===== src/rtl/shake_pad_if.sv =====
`default_nettype none
// ============================================================================
// Module   : shake_pad_if
// Purpose  : Handshake bundle between a message source/sink and the SHAKE
//            pad inserter (control, input lane stream, padded lane stream).
// Revision : 1.0 - initial release
// ============================================================================
interface shake_pad_if #(
  parameter int W         = 64,
  parameter int LEN_WIDTH = 32
);
  logic                 start;
  logic [LEN_WIDTH-1:0] msg_len;
  logic                 busy;
  logic                 in_valid;
  logic                 in_ready;
  logic [W-1:0]         in_data;
  logic                 out_valid;
  logic                 out_ready;
  logic [W-1:0]         out_data;
  logic                 out_last_lane;
  logic                 out_last_block;

  modport master (
    output start, msg_len, in_valid, in_data, out_ready,
    input  busy, in_ready, out_valid, out_data, out_last_lane, out_last_block
  );

  modport slave (
    input  start, msg_len, in_valid, in_data, out_ready,
    output busy, in_ready, out_valid, out_data, out_last_lane, out_last_block
  );
endinterface
`default_nettype wire


===== src/rtl/shake_pad_inserter.sv =====
`default_nettype none
// ============================================================================
// Module   : shake_pad_inserter
// Purpose  : Streams message lanes into rate-sized blocks with SHAKE padding
//            (DSBYTE after the last message byte, 0x80 in the top byte of
//            the final rate lane). One registered output lane per load.
// Revision : 1.0 - initial release
// ============================================================================
module shake_pad_inserter #(
  parameter int         W          = 64,
  parameter int         RATE_LANES = 17,
  parameter int         LEN_WIDTH  = 32,
  parameter logic [7:0] DSBYTE     = 8'h1F
) (
  input wire        clk,
  input wire        rst,
  shake_pad_if.slave bus
);

  localparam int                   c_LANE_BYTES   = W / 8;
  localparam logic [LEN_WIDTH-1:0] c_LANE_BYTES_L = LEN_WIDTH'(W / 8);
  localparam int                   c_LW           = (RATE_LANES > 1) ? $clog2(RATE_LANES) : 1;
  localparam logic [c_LW-1:0]      c_LAST_LANE    = c_LW'(RATE_LANES - 1);
  localparam logic [W-1:0]         c_TOP_BIT      = {1'b1, {(W-1){1'b0}}};

  localparam logic [1:0] S_IDLE = 2'd0;
  localparam logic [1:0] S_DATA = 2'd1;
  localparam logic [1:0] S_PAD  = 2'd2;

  logic [1:0]           state_q, state_d;
  logic [LEN_WIDTH-1:0] rem_q, rem_d;
  logic [c_LW-1:0]      lane_q, lane_d;
  logic                 busy_q, busy_d;
  logic                 out_valid_q, out_valid_d;
  logic [W-1:0]         out_data_q, out_data_d;
  logic                 out_last_lane_q, out_last_lane_d;
  logic                 out_last_block_q, out_last_block_d;

  logic                 w_load;
  logic                 w_last_idx;
  logic                 w_partial;
  logic                 w_final_wait;
  logic                 w_emit;
  logic                 w_emit_pad;
  logic [W-1:0]         w_emit_data;
  logic [W-1:0]         w_pad_lane;

  assign w_load       = !out_valid_q || bus.out_ready;
  assign w_last_idx   = (lane_q == c_LAST_LANE);
  assign w_partial    = (rem_q < c_LANE_BYTES_L);
  // Final padded lane is sitting in the output register awaiting hand-off.
  assign w_final_wait = out_valid_q && out_last_block_q;

  assign bus.in_ready       = (state_q == S_DATA) && (rem_q != '0) && w_load;
  assign bus.busy           = busy_q;
  assign bus.out_valid      = out_valid_q;
  assign bus.out_data       = out_data_q;
  assign bus.out_last_lane  = out_last_lane_q;
  assign bus.out_last_block = out_last_block_q;

  // Pad-start lane: keep the remaining message bytes, DSBYTE right after them, zeros above.
  // With rem == 0 this collapses to DSBYTE in byte 0 and ignores the input lane.
  always_comb begin
    w_pad_lane = '0;
    for (int k = 0; k < c_LANE_BYTES; k++) begin
      if (LEN_WIDTH'(k) < rem_q) begin
        w_pad_lane[8*k +: 8] = bus.in_data[8*k +: 8];
      end else if (LEN_WIDTH'(k) == rem_q) begin
        w_pad_lane[8*k +: 8] = DSBYTE;
      end
    end
  end

  // Control FSM and output-register next state.
  always_comb begin
    state_d          = state_q;
    rem_d            = rem_q;
    lane_d           = lane_q;
    busy_d           = busy_q;
    out_valid_d      = out_valid_q;
    out_data_d       = out_data_q;
    out_last_lane_d  = out_last_lane_q;
    out_last_block_d = out_last_block_q;
    w_emit           = 1'b0;
    w_emit_pad       = 1'b0;
    w_emit_data      = '0;

    case (state_q)
      S_IDLE: begin
        if (bus.start) begin
          state_d = S_DATA;
          rem_d   = bus.msg_len;
          lane_d  = '0;
          busy_d  = 1'b1;
        end
      end
      S_DATA: begin
        if (w_load) begin
          if (rem_q == '0) begin
            w_emit      = 1'b1;
            w_emit_pad  = 1'b1;
            w_emit_data = w_pad_lane;
            state_d     = S_PAD;
          end else if (bus.in_valid) begin
            w_emit = 1'b1;
            if (w_partial) begin
              w_emit_pad  = 1'b1;
              w_emit_data = w_pad_lane;
              rem_d       = '0;
              state_d     = S_PAD;
            end else begin
              w_emit_data = bus.in_data;
              rem_d       = rem_q - c_LANE_BYTES_L;
            end
          end
        end
      end
      S_PAD: begin
        if (w_final_wait) begin
          if (bus.out_ready) begin
            state_d = S_IDLE;
            busy_d  = 1'b0;
          end
        end else if (w_load) begin
          w_emit      = 1'b1;
          w_emit_pad  = 1'b1;
          w_emit_data = '0;
        end
      end
      default: state_d = S_IDLE;
    endcase

    if (w_load) begin
      out_valid_d = w_emit;
      if (w_emit) begin
        out_data_d       = w_emit_data | ((w_emit_pad && w_last_idx) ? c_TOP_BIT : '0);
        out_last_lane_d  = w_last_idx;
        out_last_block_d = w_emit_pad && w_last_idx;
        lane_d           = w_last_idx ? '0 : lane_q + c_LW'(1);
      end else begin
        out_last_lane_d  = 1'b0;
        out_last_block_d = 1'b0;
      end
    end
  end

  // State and output registers; asynchronous reset drops everything in flight.
  always_ff @(posedge clk or posedge rst) begin
    if (rst) begin
      state_q          <= S_IDLE;
      rem_q            <= '0;
      lane_q           <= '0;
      busy_q           <= 1'b0;
      out_valid_q      <= 1'b0;
      out_data_q       <= '0;
      out_last_lane_q  <= 1'b0;
      out_last_block_q <= 1'b0;
    end else begin
      state_q          <= state_d;
      rem_q            <= rem_d;
      lane_q           <= lane_d;
      busy_q           <= busy_d;
      out_valid_q      <= out_valid_d;
      out_data_q       <= out_data_d;
      out_last_lane_q  <= out_last_lane_d;
      out_last_block_q <= out_last_block_d;
    end
  end

endmodule
`default_nettype wire


===== src/flat_wrapper.sv =====
// flat-port wrapper written by rule: the top's interface ports become plain ports
module shake_pad_inserter_flat 
#(
  parameter int         W          = 64,
  parameter int         RATE_LANES = 17,
  parameter int         LEN_WIDTH  = 32,
  parameter logic [7:0] DSBYTE     = 8'h1F
)
  (clk, rst, bus_start, bus_msg_len, bus_in_valid, bus_in_data, bus_out_ready, bus_busy, bus_in_ready, bus_out_valid, bus_out_data, bus_out_last_lane, bus_out_last_block);
  shake_pad_if #(.W(W), .LEN_WIDTH(LEN_WIDTH)) bus_i ();
  input wire clk;
  input wire rst;
  input wire logic [$bits(bus_i.start)-1:0] bus_start;
  input wire logic [$bits(bus_i.msg_len)-1:0] bus_msg_len;
  input wire logic [$bits(bus_i.in_valid)-1:0] bus_in_valid;
  input wire logic [$bits(bus_i.in_data)-1:0] bus_in_data;
  input wire logic [$bits(bus_i.out_ready)-1:0] bus_out_ready;
  output wire logic [$bits(bus_i.busy)-1:0] bus_busy;
  output wire logic [$bits(bus_i.in_ready)-1:0] bus_in_ready;
  output wire logic [$bits(bus_i.out_valid)-1:0] bus_out_valid;
  output wire logic [$bits(bus_i.out_data)-1:0] bus_out_data;
  output wire logic [$bits(bus_i.out_last_lane)-1:0] bus_out_last_lane;
  output wire logic [$bits(bus_i.out_last_block)-1:0] bus_out_last_block;
  assign bus_i.start = bus_start;
  assign bus_i.msg_len = bus_msg_len;
  assign bus_i.in_valid = bus_in_valid;
  assign bus_i.in_data = bus_in_data;
  assign bus_i.out_ready = bus_out_ready;
  assign bus_busy = bus_i.busy;
  assign bus_in_ready = bus_i.in_ready;
  assign bus_out_valid = bus_i.out_valid;
  assign bus_out_data = bus_i.out_data;
  assign bus_out_last_lane = bus_i.out_last_lane;
  assign bus_out_last_block = bus_i.out_last_block;
  shake_pad_inserter #(.W(W), .RATE_LANES(RATE_LANES), .LEN_WIDTH(LEN_WIDTH), .DSBYTE(DSBYTE)) u_core (.clk(clk), .rst(rst), .bus(bus_i));
endmodule

===== config.mk =====
export PLATFORM = ihp-sg13g2
export DESIGN_NAME = shake_pad_inserter_flat
export DESIGN_NICKNAME = d
export VERILOG_FILES = /design/src/rtl/shake_pad_if.sv /design/src/rtl/shake_pad_inserter.sv /design/src/flat_wrapper.sv
export SDC_FILE = /design/constraint.sdc
export NUM_CORES = 1
export LEC_CHECK = 0
export BUFFER_PORTS_ARGS = -buffer_cell sg13g2_buf_2
export CAP_MARGIN = 20
export CORE_MARGIN = 18
export CORE_UTILIZATION = 53
export CTS_CLUSTER_DIAMETER = 100
export DETAILED_ROUTE_END_ITERATION = 8
export PLACE_DENSITY = 0.82
export REMOVE_ABC_BUFFERS = 1
export SKIP_LAST_GASP = 1
export SLEW_MARGIN = 20
export SYNTH_ARGS = -nofsm -noshare
export SYNTH_HDL_FRONTEND = slang
export SYNTH_SLANG_ARGS = --single-unit

===== constraint.sdc =====
create_clock -name clk -period 2.8 [get_ports clk]
set_input_delay 0.56 -clock clk [delete_from_list [all_inputs] [get_ports clk]]
set_output_delay 0.56 -clock clk [all_outputs]
set_load 0.02 [all_outputs]

===== ihp-sg13g2_excerpts/config.mk =====
# From ihp-sg13g2/config.mk (excerpt)
# The design's config.mk overrides what is set with ?=.
export DONT_USE_CELLS += \
sg13g2_lgcp_1 \
sg13g2_sighold \
sg13g2_slgcp_1 \
sg13g2_dfrbp_2
export MIN_ROUTING_LAYER    ?= Metal2
export MAX_ROUTING_LAYER    ?= Metal5

===== ihp-sg13g2_excerpts/tech.lef =====
# From ihp-sg13g2/lef/sg13g2_tech.lef (excerpt)
LAYER Metal2
  TYPE ROUTING ;
  DIRECTION VERTICAL ;
  PITCH 0.48 ;
  WIDTH 0.20 ;
END Metal2
LAYER Metal3
  TYPE ROUTING ;
  DIRECTION HORIZONTAL ;
  PITCH 0.42 ;
  WIDTH 0.20 ;
END Metal3
LAYER Metal4
  TYPE ROUTING ;
  DIRECTION VERTICAL ;
  PITCH 0.48 ;
  WIDTH 0.20 ;
END Metal4
LAYER Metal5
  TYPE ROUTING ;
  DIRECTION HORIZONTAL ;
  PITCH 0.42 ;
  WIDTH 0.20 ;
END Metal5
# From ihp-sg13g2/lef/sg13g2_stdcell.lef (excerpt)
SITE CoreSite
  CLASS CORE ;
  SIZE 0.48 BY 3.78 ;
END CoreSite

===== ihp-sg13g2_excerpts/setRC.tcl =====
# From ihp-sg13g2/setRC.tcl (excerpt)
# kohm/um and pF/um, for estimates until the routed wires are extracted.
set_layer_rc -layer Metal2 -resistance 2.53519E-03 -capacitance 1.69121E-04
set_layer_rc -layer Metal3 -resistance 1.54329E-03 -capacitance 1.82832E-04
set_layer_rc -layer Metal4 -resistance 6.31424E-04 -capacitance 1.66454E-04
set_layer_rc -layer Metal5 -resistance 6.84051E-04 -capacitance 8.57431E-05
set_wire_rc -signal -resistance 2.07259E-03 -capacitance 1.73072E-04
set_wire_rc -clock -resistance 2.48603E-03 -capacitance 1.44812E-04

===== ihp-sg13g2_excerpts/cells.lib =====
/* Excerpt of the cell library that the flow read, with its values unchanged. It holds, for a
   selection of cell families, the type with the most instances after synthesis of the first run.
   Some cells of the worst setup path after synthesis of the first run are included. Delay tables
   are given for some arcs of that path. Everything else is left out. */
/* ihp-sg13g2/lib/sg13g2_stdcell_typ_1p20V_25C.lib */
library (sg13g2_stdcell_typ_1p20V_25C) {
  delay_model : table_lookup;
  capacitive_load_unit (1,pf);
  leakage_power_unit : "1pW";
  time_unit : "1ns";
  voltage_unit : "1V";
  nom_temperature : 25;
  nom_voltage : 1.2;
  operating_conditions (sg13g2_stdcell_typ_1p20V_25C) {
    process : 1;
    temperature : 25;
    voltage : 1.2;
  }
  lu_table_template (TIMING_DELAY_7x7ds1) {
    variable_1 : input_net_transition;
    variable_2 : total_output_net_capacitance;
  }
  cell (sg13g2_buf_4) {
    area : 14.5152;
    pin (X) {
      direction : "output";
      function : "A";
      max_capacitance : 1.2;
      timing () {
        related_pin : "A";
        timing_sense : positive_unate;
        timing_type : combinational;
        cell_fall (TIMING_DELAY_7x7ds1) {
          index_1 ("0.0186, 0.0966, 0.174, 0.3294, 0.6408, 1.263, 2.5074");
          index_2 ("0.001, 0.0936, 0.156, 0.2592, 0.432, 0.72, 1.2");
          values ( \
            "0.0624446, 0.126646, 0.162059, 0.219971, 0.3164, 0.47678, 0.744084", \
            "0.0998451, 0.165055, 0.200625, 0.258456, 0.354944, 0.515315, 0.782426", \
            "0.124525, 0.191821, 0.227359, 0.285247, 0.381483, 0.541902, 0.809068", \
            "0.159644, 0.231784, 0.267445, 0.325087, 0.421314, 0.581694, 0.848629", \
            "0.206049, 0.287523, 0.324136, 0.381138, 0.476863, 0.636349, 0.903047", \
            "0.260422, 0.356317, 0.393672, 0.451581, 0.546171, 0.704788, 0.970741", \
            "0.316414, 0.433542, 0.476436, 0.536923, 0.632485, 0.792146, 1.05667" \
          );
        }
      }
    }
    pin (A) {
      direction : "input";
      capacitance : 0.00370215;
    }
  }
  cell (sg13g2_dfrbpq_1) {
    area : 48.9888;
    cell_leakage_power : 510.516;
    pin (Q) {
      direction : "output";
      function : "IQ";
      max_capacitance : 0.3;
    }
    pin (CLK) {
      direction : "input";
      capacitance : 0.00276968;
    }
    pin (D) {
      direction : "input";
      capacitance : 0.00141962;
    }
    pin (RESET_B) {
      direction : "input";
      capacitance : 0.00508666;
    }
    ff (IQ,IQN) {
      clear : "RESET_B'";
      clocked_on : "CLK";
      next_state : "D";
    }
  }
  cell (sg13g2_nand2_1) {
    area : 7.2576;
    cell_leakage_power : 81.2456;
    pin (Y) {
      direction : "output";
      function : "!(A*B)";
      max_capacitance : 0.3;
    }
    pin (A) {
      direction : "input";
      capacitance : 0.00288593;
    }
    pin (B) {
      direction : "input";
      capacitance : 0.00297812;
    }
  }
  cell (sg13g2_nor4_2) {
    area : 21.7728;
    pin (Y) {
      direction : "output";
      function : "!(A+B+C+D)";
      max_capacitance : 0.6;
      timing () {
        related_pin : "B";
        timing_sense : negative_unate;
        timing_type : combinational;
        cell_rise (TIMING_DELAY_7x7ds1) {
          index_1 ("0.0186, 0.0966, 0.174, 0.3294, 0.6408, 1.263, 2.5074");
          index_2 ("0.001, 0.0468, 0.078, 0.1296, 0.216, 0.36, 0.6");
          values ( \
            "0.106402, 0.381209, 0.565723, 0.870422, 1.38039, 2.23012, 3.64633", \
            "0.131772, 0.407908, 0.592791, 0.898184, 1.40872, 2.25888, 3.6756", \
            "0.148284, 0.429142, 0.614416, 0.91995, 1.43094, 2.28123, 3.69725", \
            "0.171035, 0.469407, 0.655678, 0.961455, 1.47611, 2.32276, 3.73989", \
            "0.198486, 0.541047, 0.735455, 1.04524, 1.55715, 2.40812, 3.82583", \
            "0.229612, 0.652975, 0.869757, 1.19948, 1.724, 2.5772, 3.99471", \
            "0.283305, 0.82364, 1.08197, 1.45514, 2.02385, 2.90841, 4.33699" \
          );
        }
      }
    }
    pin (A) {
      direction : "input";
      capacitance : 0.00575888;
    }
    pin (B) {
      direction : "input";
      capacitance : 0.00571716;
    }
    pin (C) {
      direction : "input";
      capacitance : 0.00567206;
    }
    pin (D) {
      direction : "input";
      capacitance : 0.00553397;
    }
  }
  cell (sg13g2_o21ai_1) {
    area : 9.072;
    cell_leakage_power : 126.64;
    pin (Y) {
      direction : "output";
      function : "!((A1+A2)*B1)";
      max_capacitance : 0.3;
    }
    pin (A1) {
      direction : "input";
      capacitance : 0.00337155;
    }
    pin (A2) {
      direction : "input";
      capacitance : 0.0033406;
    }
    pin (B1) {
      direction : "input";
      capacitance : 0.00320963;
    }
  }
}

---- Use of the excerpt's cells after synthesis of the first run ----
instances and area
  cell type                      number  total area (um^2)
  dfrbpq_1                       107     5241.8
  o21ai_1                        79      716.7
  nand2_1                        57      413.7
  buf_4                          11      159.7
  nor4_2                         4       87.1
  types not in the excerpt (29)  338     3318.5
  total                          596     9937.5

---- Cell delays on the worst setup path before layout of the first run ----
OpenSTA, ideal clock, no wires.
launch
  path kind ............................... register to output
  clock arrival at the launching flip-flop .. 0.0000 ns
arc by arc
  cell type  pins    edge in and out  input slew (ns)  fanout  load capacitance (pF)  arc delay (ns)  output arrival (ns)
  dfrbpq_1   CLK->Q  rise->fall       0.0000           3       0.0117                 0.1715          0.1715
  nor3_2     A->Y    fall->rise       0.0452           9       0.0262                 0.1917          0.3632
  nand4_1    C->Y    rise->fall       0.1981           2       0.0094                 0.1994          0.5626
  buf_4      A->X    fall->fall       0.1506           10      0.0347                 0.1413          0.7039
  nor4_2     B->Y    fall->rise       0.0452           7       0.0235                 0.2502          0.9541
  nor2_1     B->Y    rise->fall       0.2554           1       0.0200                 0.1630          1.1171
end of the path
  arrival ................................. 1.1171 ns
  required time ........................... 2.2400 ns
  slack ................................... 1.1229 ns

==> results.md, run 1 <==
- Initial DRC count: 409
- WL final: approximately 23,000 µm
- RSZ-0062 raised after global routing: false
- FP Rows: 35
- Hold-fix buffers, CTS: 0
- Gr ovfl total: 0
- Pleak: 469 nW
- Die Y: 173 µm
- ANT nets after route: 0
- Pin count of the biggest net entering global routing: 17
- Area leader, netlist: dfrbpq_1
- Die Area: around 30,000 µm²
- Clk pwr share: 15.7%
- Tapcells: 0
- Peak VDD IR: 0.0119 V
- Post-synth top area share: 52.7%
- Fmax: between 400 and 500 MHz
- Initial core utilization: between 50% and 60%
- Post-DP HPWL: between 15,000 and 20,000 µm
- CP Capture Type: output port
- Cell Area, Synth: ~9900 µm²
- Global-route wire length before repair: around 35,000 µm
- Largest cells by area after synthesis: dfrbpq_1 (53%), o21ai_1 (7.2%), a22oi_1 (5.2%), nand2_1 (4.2%), a21oi_1 (3.7%)
- Reg2Reg Depth: 10
- CTS Root Cell: buf_4
- Initial antenna violation count: 0
- Comb pwr share: between 20% and 30%
- Clock skew: 0.00310 ns
- Total GRT Usage: around a tenth
- Die Wd: between 150 and 200 µm
- Avg Inst Size Synth: 16.7 µm²
- Area of the multi-input gates: between 3000 and 4000 µm²
- Reg clk slew, reported paths: about 0.040 ns
- Worst skew pair latency: about 0.33 ns
- Setup_tns: 0 ns
- Failing checks: fanout limit
- Core Area: approximately 18,000 µm²
- PwrDens: roughly 440 nW/µm²
- CP required: approximately 2.2 ns
- Post-synthesis register bit count: ~110
- Inserted Clock Buffers: 17
- Worst hold path type: reg -> reg
- CP arrival: between 1.5 and 2 ns
- Cell count after synthesis: 596
- Final worst path period need: 2.33 ns
- Post-CTS setup buffer count: 0
- Pins Over Slew Limit: 0
- Vias per std cell: about 6.5
- P_int: ~3.7 mW
- Run status: complete, but fails checks
- Hold Violations, Final: 0
- Setup Crit Path Kind: reg -> out
- Switch share: ~28%
- GPL Wtd Cong: 0.593
- WL per Instance: roughly 29 µm
- Share of the yosys chip area belonging to registers: between 50% and 60%
- Syn. warnings: 1
- Crit start category: flip-flop
- H-tree levels: 4
- Max-fanout violation count: 1
- Hold Worst Slack: ~0.29 ns
- Setup violators final: 0
- Number of global-route vias before repair: between 5,000 and 6,000
- Slew HR: approximately four fifths
- CTS tree: built
- IO Pins: 170
- Worst Path Max Fanout: 7
- Via count: roughly 5,200
- Yosys cell types: 34
- Sequential cell area: 5240 µm²
- Fin crit share: between 80% and 90%
- Max cap viols: 0
- Clock Path Buffers: 2
- Nets: a little under 900
- Post-CTS resize count: 0
- Port Buf Inserts: around 170
- Antenna cells: 0
- Num Clock Sinks: about 110
- Seq pwr share: between 50% and 60%
- Fill cells: 895
- WHS Path Cells: 2
- Measured slew at the worst slew-check pin: ~0.47 ns
- Area grow syn2layout: 17.8%
- Psw: about 1.4 mW
- Detailed-route DRC error count: 0
- DRT Pass-1 Iters: 5
- Share of cells above drive strength 1: around a quarter
## power by group through the flow
stage	clock network, mW	registers, mW	logic (mW)
floorplan	0	3.13	0.627
global placement	0	3.02	1.22
detailed placement	0	3.04	1.26
CTS	0.814	3.02	1.27
global route	0.874	3.06	1.40
finish	0.803	3.02	1.27
## layout make-up
cell class	count	share of cell area, %
multi-input combinational	392	32.8
timing repair buffer	227	16.7
inverter	47	2.19
sequential	107	44.8
clock buffer	17	3.35
clock inverter	5	0.232
## layer usage
layer | wire [µm] | global-route usage (%) | up-vias
Metal1 | - | - | 2585
Metal2 | 11800 | 25.9 | 2430
Metal3 | 10300 | 15.6 | 167
Metal4 | 911 | 0.149 | 2
Metal5 | 0 | 0 | -
## cell families (layout without fill, tap and decap cells)
kind of cell    count (synthesis)  count (layout)  synth area share, %
buf+inv                        97             296                 8.67
mux                             1               1                0.183
flops                         107             107                 52.7
compound gates                196             196                 20.1
simple gates                  195             195                 18.3
## cell usage in the layout, fill, tap and decap left out, drive strengths merged
master  instances
nor2b           9
nand2b         13
nand2          59
and2            6
nor3           19
a21o           14
dfrbpq        107
o21ai          79
or4             4
buf           244
nand3          20
nor2           34
or2             1
a22oi          48
and3            1
and4            3
nand4           6
a21oi          42
or3             6
mux2            1
inv            52
nand3b          1
a221oi         13
nor4           13
## final timing paths
| kind | startpoint | to | slack [ns] |
|---|---|---|---|
| max | u_core.rem_q[6] | bus_in_ready | 0.47 |
| min | u_core.bus.out_data[50] | u_core.bus.out_data[50] | 0.29 |
| max reg2reg | u_core.rem_q[11] | u_core.bus.out_data[39] | 0.77 |
| min reg2reg | u_core.bus.out_data[50] | u_core.bus.out_data[50] | 0.29 |
| max in group asynchronous | rst | u_core.bus.out_data[25] | 1.50 |
| min in group asynchronous | rst | u_core.bus.out_data[31] | 0.58 |
## critical path, cell delays in order (launching register included)
cell      delay [ns]
dfrbpq_1        0.20
nor3_2          0.23
nand4_1         0.36
nor4_2          0.42
nor2_1          0.11
buf_2           0.12
## synthesized netlist by cell type, drive strengths merged
master and count:
nand3 20, nand2 59, a21oi 42, o21ai 79, and3 1, mux2 1, buf 50, a22oi 48
or4 4, nor2 34, nor3 19, or3 6, dfrbpq 107, inv 47, and2 6, or2 1
nand4 6, and4 3, nand3b 1, a221oi 13, nor4 13, a21o 14, nor2b 9, nand2b 13
## sequential cells by signal (all words and copies together), names as in the netlist
| register | count |
|---|---|
| u_core.lane_q | 5 |
| u_core.bus.out_last_lane | 1 |
| u_core.bus.out_data | 64 |
| u_core.bus.out_last_block | 1 |
| u_core.bus.busy | 1 |
| u_core.state_q | 2 |
| u_core.rem_q | 32 |
| u_core.bus.out_valid | 1 |
## through the flow
stage	total power [mW]	util [%]	cell area, µm²	std cells	worst slack [ns]
global route	5.33	64.9	11700	795	0.313
CTS	5.10	64.9	11700	795	0.481
global placement	4.24	62.6	11300	773	0.871
floorplan	3.76	-	9330	546	-0.343
finish	5.10	64.9	11700	795	0.471
detailed placement	4.30	62.6	11300	773	0.795
No activity file was read; power rests on OpenSTA's default activity.
==> run 2: changes to the inputs <==
CORE_UTILIZATION = 48   (was 53)
PLACE_DENSITY = 0.78   (was 0.82)
clock period = 2.04 ns   (was 2.8 ns; I/O delays follow)
==> run 2 against run 1 <==
Compared with the run above: the flow still finishes with violations (fanout limit); critical path depth is 1 higher; final cell count rose by 3.4%; clock-buffer cell count unchanged; clock power rose by 120%.
==> results.md, run 2 (synthesis gave the netlist of run 1 again) <==
- Worst skew pair latency: 0.30 ns
- Worst hold path startpoint: u_core.bus.out_data[0]
- Share of cells above drive strength 1: about 27%
- IO Pins: between 150 and 200
- Fin cells: 822
- Reg clk slew, reported paths: ~0.03 ns
- Setup Crit Path Kind: reg -> out
- Inst Count DP: around 800
- Sequential cell area: about 5200 µm²
- CP arrival: roughly 1.5 ns
- Run status: complete, but fails checks
- Measured slew at the worst slew-check pin: ~0.42 ns
- Max cap viols: 0
- CP required: approximately 1.6 ns
- Setup_tns: 0 ns
- Initial antenna violation count: 0
- Final Power: between 7 and 8 mW
- Top layer in use: Metal4
- Total GRT Usage: around a tenth
- GPL Wtd Cong: 0.509
- Clock skew: about 0.0051 ns
- Wire length on Metal3: roughly 10000 µm
- Failing checks: fanout limit
- Crit path largest cell delay: roughly 0.25 ns
- Pin count of the biggest net entering global routing: 17
- Peak VDD IR: 0.0117 V
- Worst hold path type: reg -> reg
- Max reg flops: between 60 and 70
- CTS tree: built
- Die Area: ~32,000 µm²
- Worst path slowest cell: dfrbpq_1
- Fill cells: approximately 1,000
- Port Buf Inserts: 169
- Most common cell after layout, fill and taps aside: buf_2
- Initial DRC count: around 390
- Core Area: ~20,000 µm²
- Area grow syn2layout: 24.4%
- WL per Instance: 28.4 µm
- RSZ-0062 raised after global routing: false
- Most frequent cells in the layout: buf_2 (174), dfrbpq_1 (107), o21ai_1 (79)
- Number of global-route vias before repair: 5,350
- ANT nets after route: 0
- Metal2 Wirelength: 12,900 µm
- Num Clock Sinks: between 100 and 150
- Nets: 920
- CP Capture Type: output port
- Reg2reg start: u_core.state_q[1]
- Max-fanout violation count: 1
- Largest delay share family, worst path: simple AND/OR/NAND/NOR gates
- Most frequent CP cell: nor4_2
- CP bufs+invs: 2
- Inserted Clock Buffers: 17
- Global-route wire length before repair: 35,600 µm
- Die Wd: approximately 180 µm
- Fin crit share: roughly 94%
- Slew HR: between 80 and 90%
- Pins Over Slew Limit: 0
- Hold Worst Slack: between 0.2 and 0.3 ns
- Fmax: 520 MHz
- Final Util: around three fifths
- Gr ovfl total: 0
- CP Launch Point: u_core.rem_q[11]
- Area of the multi-input gates: just under 4000 µm²
- DRT Pass-1 Iters: 4
- Initial core utilization: 49.5%
- Die Y: between 150 and 200 µm
- Setup violators final: 0
- Cell Chain, Critical Path: nor4_2, nand4_1, buf_1, nor4_2, nor2_1, buf_2
- Vias per std cell: between 6 and 7
- H-tree levels: 4
- Worst Path Max Fanout: 8
- Clock Path Buffers: 2
- CTS Root Cell: buf_8
- WL final: 23,400 µm
- Crit start category: flip-flop
- Post-DP HPWL: roughly 19,000 µm
- Via count: around 5,200
- Wire length on Metal4: just under 800 µm
- Antenna cells: 0
- Final worst path period need: roughly 1.9 ns
- Detailed-route DRC error count: 0
- PwrDens: between 600 and 700 nW/µm²
- FP Rows: 37
- Hold Violations, Final: 0
- Tapcells: 0
- Pleak: 566 nW
run 2: report_power, final:
group,internal (mW),switching [mW]
logic,0.717,1.09
registers,3.79,0.374
clock network,1.18,0.596
run 2: final cells by class:
type	instances	share of cell area (%)
Multi-Input combinational cell	392	31.1
Inverter	47	2.07
Clock inverter	5	0.220
Sequential cell	107	42.4
Timing Repair Buffer	254	18.2
Clock buffer	17	6.06
run 2: layer usage:
layer / track usage [%] / up-vias
Metal5: 0 / -
Metal4: 0.210 / 0
Metal2: 25.2 / 2412
Metal3: 14.1 / 146
Metal1: - / 2635
run 2: metrics by stage:
stage	instance area (µm²)	setup slack [ns]
finish	12400	0.116
detailed placement	11600	0.225
global placement	11600	0.285
floorplan	9330	-1.10
global route	12400	0.00223
CTS	12300	0.0549
run 2: path summary, 6_finish.rpt:
check	depth (start not counted)	slack [ns]	to
hold reg to reg	2	0.28	u_core.bus.out_data[0]
min in group asynchronous	3	0.55	u_core.bus.out_data[16]
max in group asynchronous	4	1.05	u_core.rem_q[22]
setup / recovery	6	0.12	bus_in_ready
hold / removal	2	0.28	u_core.bus.out_data[0]
setup reg to reg	8	0.23	u_core.rem_q[21]
run 2: repair_timing:
action,4_1_cts,5_1_grt
resized for setup,0,1
endpoints found under the setup margin,0,1
setup buffers,0,2
hold buffers,0,0
run 2: worst reg2reg max path, delay by kind of cell (launching register included):
family	cells	stage delay, ns
simple gates	3	0.79
compound gates	3	0.44
buf+inv	2	0.23
flops	1	0.21
==> run 3: changes to the inputs <==
BUFFER_PORTS_ARGS = -buffer_cell sg13g2_buf_4   (was -buffer_cell sg13g2_buf_2)
SETUP_SLACK_MARGIN = 0.3   (was not set)
TNS_END_PERCENT = 50   (was not set)
==> run 3 against run 2 <==
Compared with the run above: the flow still finishes with violations (fanout limit); via count rose by 3.4%; non-clock buffer count is 20 higher; power is 3.9% higher; final cell count rose by 2.4%; first-iteration DRC count up 5.9%; clock-buffer cell count unchanged; hold slack got worse by 0.00070 ns; utilization rose by 5.2 points; worst setup slack improved by 0.20 ns; clock power barely moved.
==> results.md, run 3 (synthesis gave the netlist of run 1 again) <==
- Max reg flops: 64
- Inst Count DP: a little under 800
- DP Area: around 12,000 µm²
- GPL Wtd Cong: roughly 0.53
- Worst reg-to-reg setup slack: 0.37 ns
- Fin cells: ~840
- Die Wd: ~180 µm
- Clock Path Buffers: 2
- Hold Violations, Final: 0
- Peak VDD IR: slightly above 0.006 V
- Share of cells above drive strength 1: between 20% and 30%
- Slew HR: between 80 and 90%
- DRT Pass-1 Iters: 5
- CTS tree: built
- Reg clk slew, reported paths: 0.03 ns
- Detailed-route DRC error count: 0
- FP Rows: 37
- ANT nets after route: 0
- Vias per std cell: approximately 6.4
- WL final: about 24,000 µm
- Reg2Reg Depth: 9
- Number of global-route vias before repair: 5,356
- Area grow syn2layout: 35.0%
- CP Launch Point: u_core.rem_q[14]
- PwrDens: 599 nW/µm²
- CTS Root Cell: buf_8
- Via count: about 5,400
- Max cap viols: 0
- Fmax: between 500 and 600 MHz
- Worst hold path startpoint: bus_in_data[45]
- Global-route wire length before repair: ~37,000 µm
- WL per Instance: 28.9 µm
- Setup Crit Path Kind: reg -> out
- Reg2reg start: u_core.rem_q[14]
- RSZ-0062 raised after global routing: true
- Final Cell Area: 13,400 µm²
- Core Area: about 20,000 µm²
- CP endpoint: bus_in_ready
- Measured slew at the worst slew-check pin: between 0.4 and 0.5 ns
- Initial antenna violation count: 0
- Max-fanout violation count: 1
- CP Capture Type: output port
- Worst skew pair latency: ~0.3 ns
- Post-DP HPWL: around 19,000 µm
- Pleak: 529 nW
- Setup ws final: ~0.32 ns
- Antenna cells: 0
- Tapcells: 0
- Total GRT Usage: 9.88%
- Most frequent cells in the layout: buf_4 (171), dfrbpq_1 (97), buf_1 (88)
- Die Y: 180 µm
- Inserted Clock Buffers: 17
- Final worst path period need: about 1.7 ns
- H-tree levels: 4
- IO Pins: 170
- Num Clock Sinks: 107
- Fin crit share: a little over four fifths
- Clock skew: 0.0163 ns
- Die Area: ~32,000 µm²
- Reg-to-Reg End: u_core.bus.out_data[34]
- Pins Over Slew Limit: 0
- Port Buf Inserts: roughly 170
- CP required: between 1.5 and 2 ns
- Initial DRC count: between 400 and 500
- Final Util: about two thirds
- Failing checks: fanout limit
- Worst hold path type: in -> reg
- Final Power: 8.04 mW
- Setup violators final: 0
- Most common cell after layout, fill and taps aside: buf_4
- Gr ovfl total: 0
- Hold-fix buffers, CTS: 0
- CP arrival: around 1.3 ns
- Pin count of the biggest net entering global routing: 17
- Run status: complete, but fails checks
- Initial core utilization: approximately half
- Crit start category: flip-flop
- Dpl ws: about 0.22 ns
- Worst Path Max Fanout: 5
- Nets: 940
## run 3: power by group
group | total (mW) | internal (mW) | switching (mW)
clock network | 1.78 | 1.18 | 0.599
registers | 4.19 | 3.81 | 0.389
logic | 2.07 | 0.935 | 1.13
total | 8.04 | 5.92 | 2.12
## run 3: metal layers
metal / track usage [%] / up-vias / wire length (µm)
Metal5: 0 / - / 0
Metal4: 0.0839 / 0 / 898
Metal3: 14.3 / 176 / 10100
Metal2: 26.5 / 2509 / 13400
Metal1: - / 2682 / -
## run 3: layout make-up
type	instances	area [µm²]
timing repair buffer	274	3260
clock inverter	5	27.2
sequential	107	5260
inverter	47	256
clock buffer	17	749
fill	962	6660
multi-input combinational	392	3860
## run 3: timing repair
item,CTS,global route
setup buffers,9,16
endpoints found under the setup margin,10,56
pin swaps,9,17
gates resized for setup,5,15
## run 3: worst min-delay path by stage
stage                     slack (ns)                       to  cells after the start
after floorplan                 0.27         u_core.rem_q[31]                      2
after global placement          0.28   u_core.bus.out_data[0]                      2
after detailed placement        0.28  u_core.bus.out_data[35]                      2
after CTS                       0.27  u_core.bus.out_data[61]                      3
after global routing            0.25  u_core.bus.out_data[45]                      3
final                           0.28  u_core.bus.out_data[45]                      3
## run 3: critical path: stages, from the launching register on
cell and delay, ns:
dfrbpq_2 0.19, nor4_2 0.17, nand4_1 0.13, buf_2 0.12, buf_4 0.09, nor4_2 0.16
nor2_1 0.06, buf_4 0.10
## run 3: stage by stage
stage / TNS, ns / hold WS (ns)
floorplan: -133.05 / 0.267
global placement: 0 / 0.277
detailed placement: 0 / 0.282
CTS: 0 / 0.270
global route: 0 / 0.249
finish: 0 / 0.284
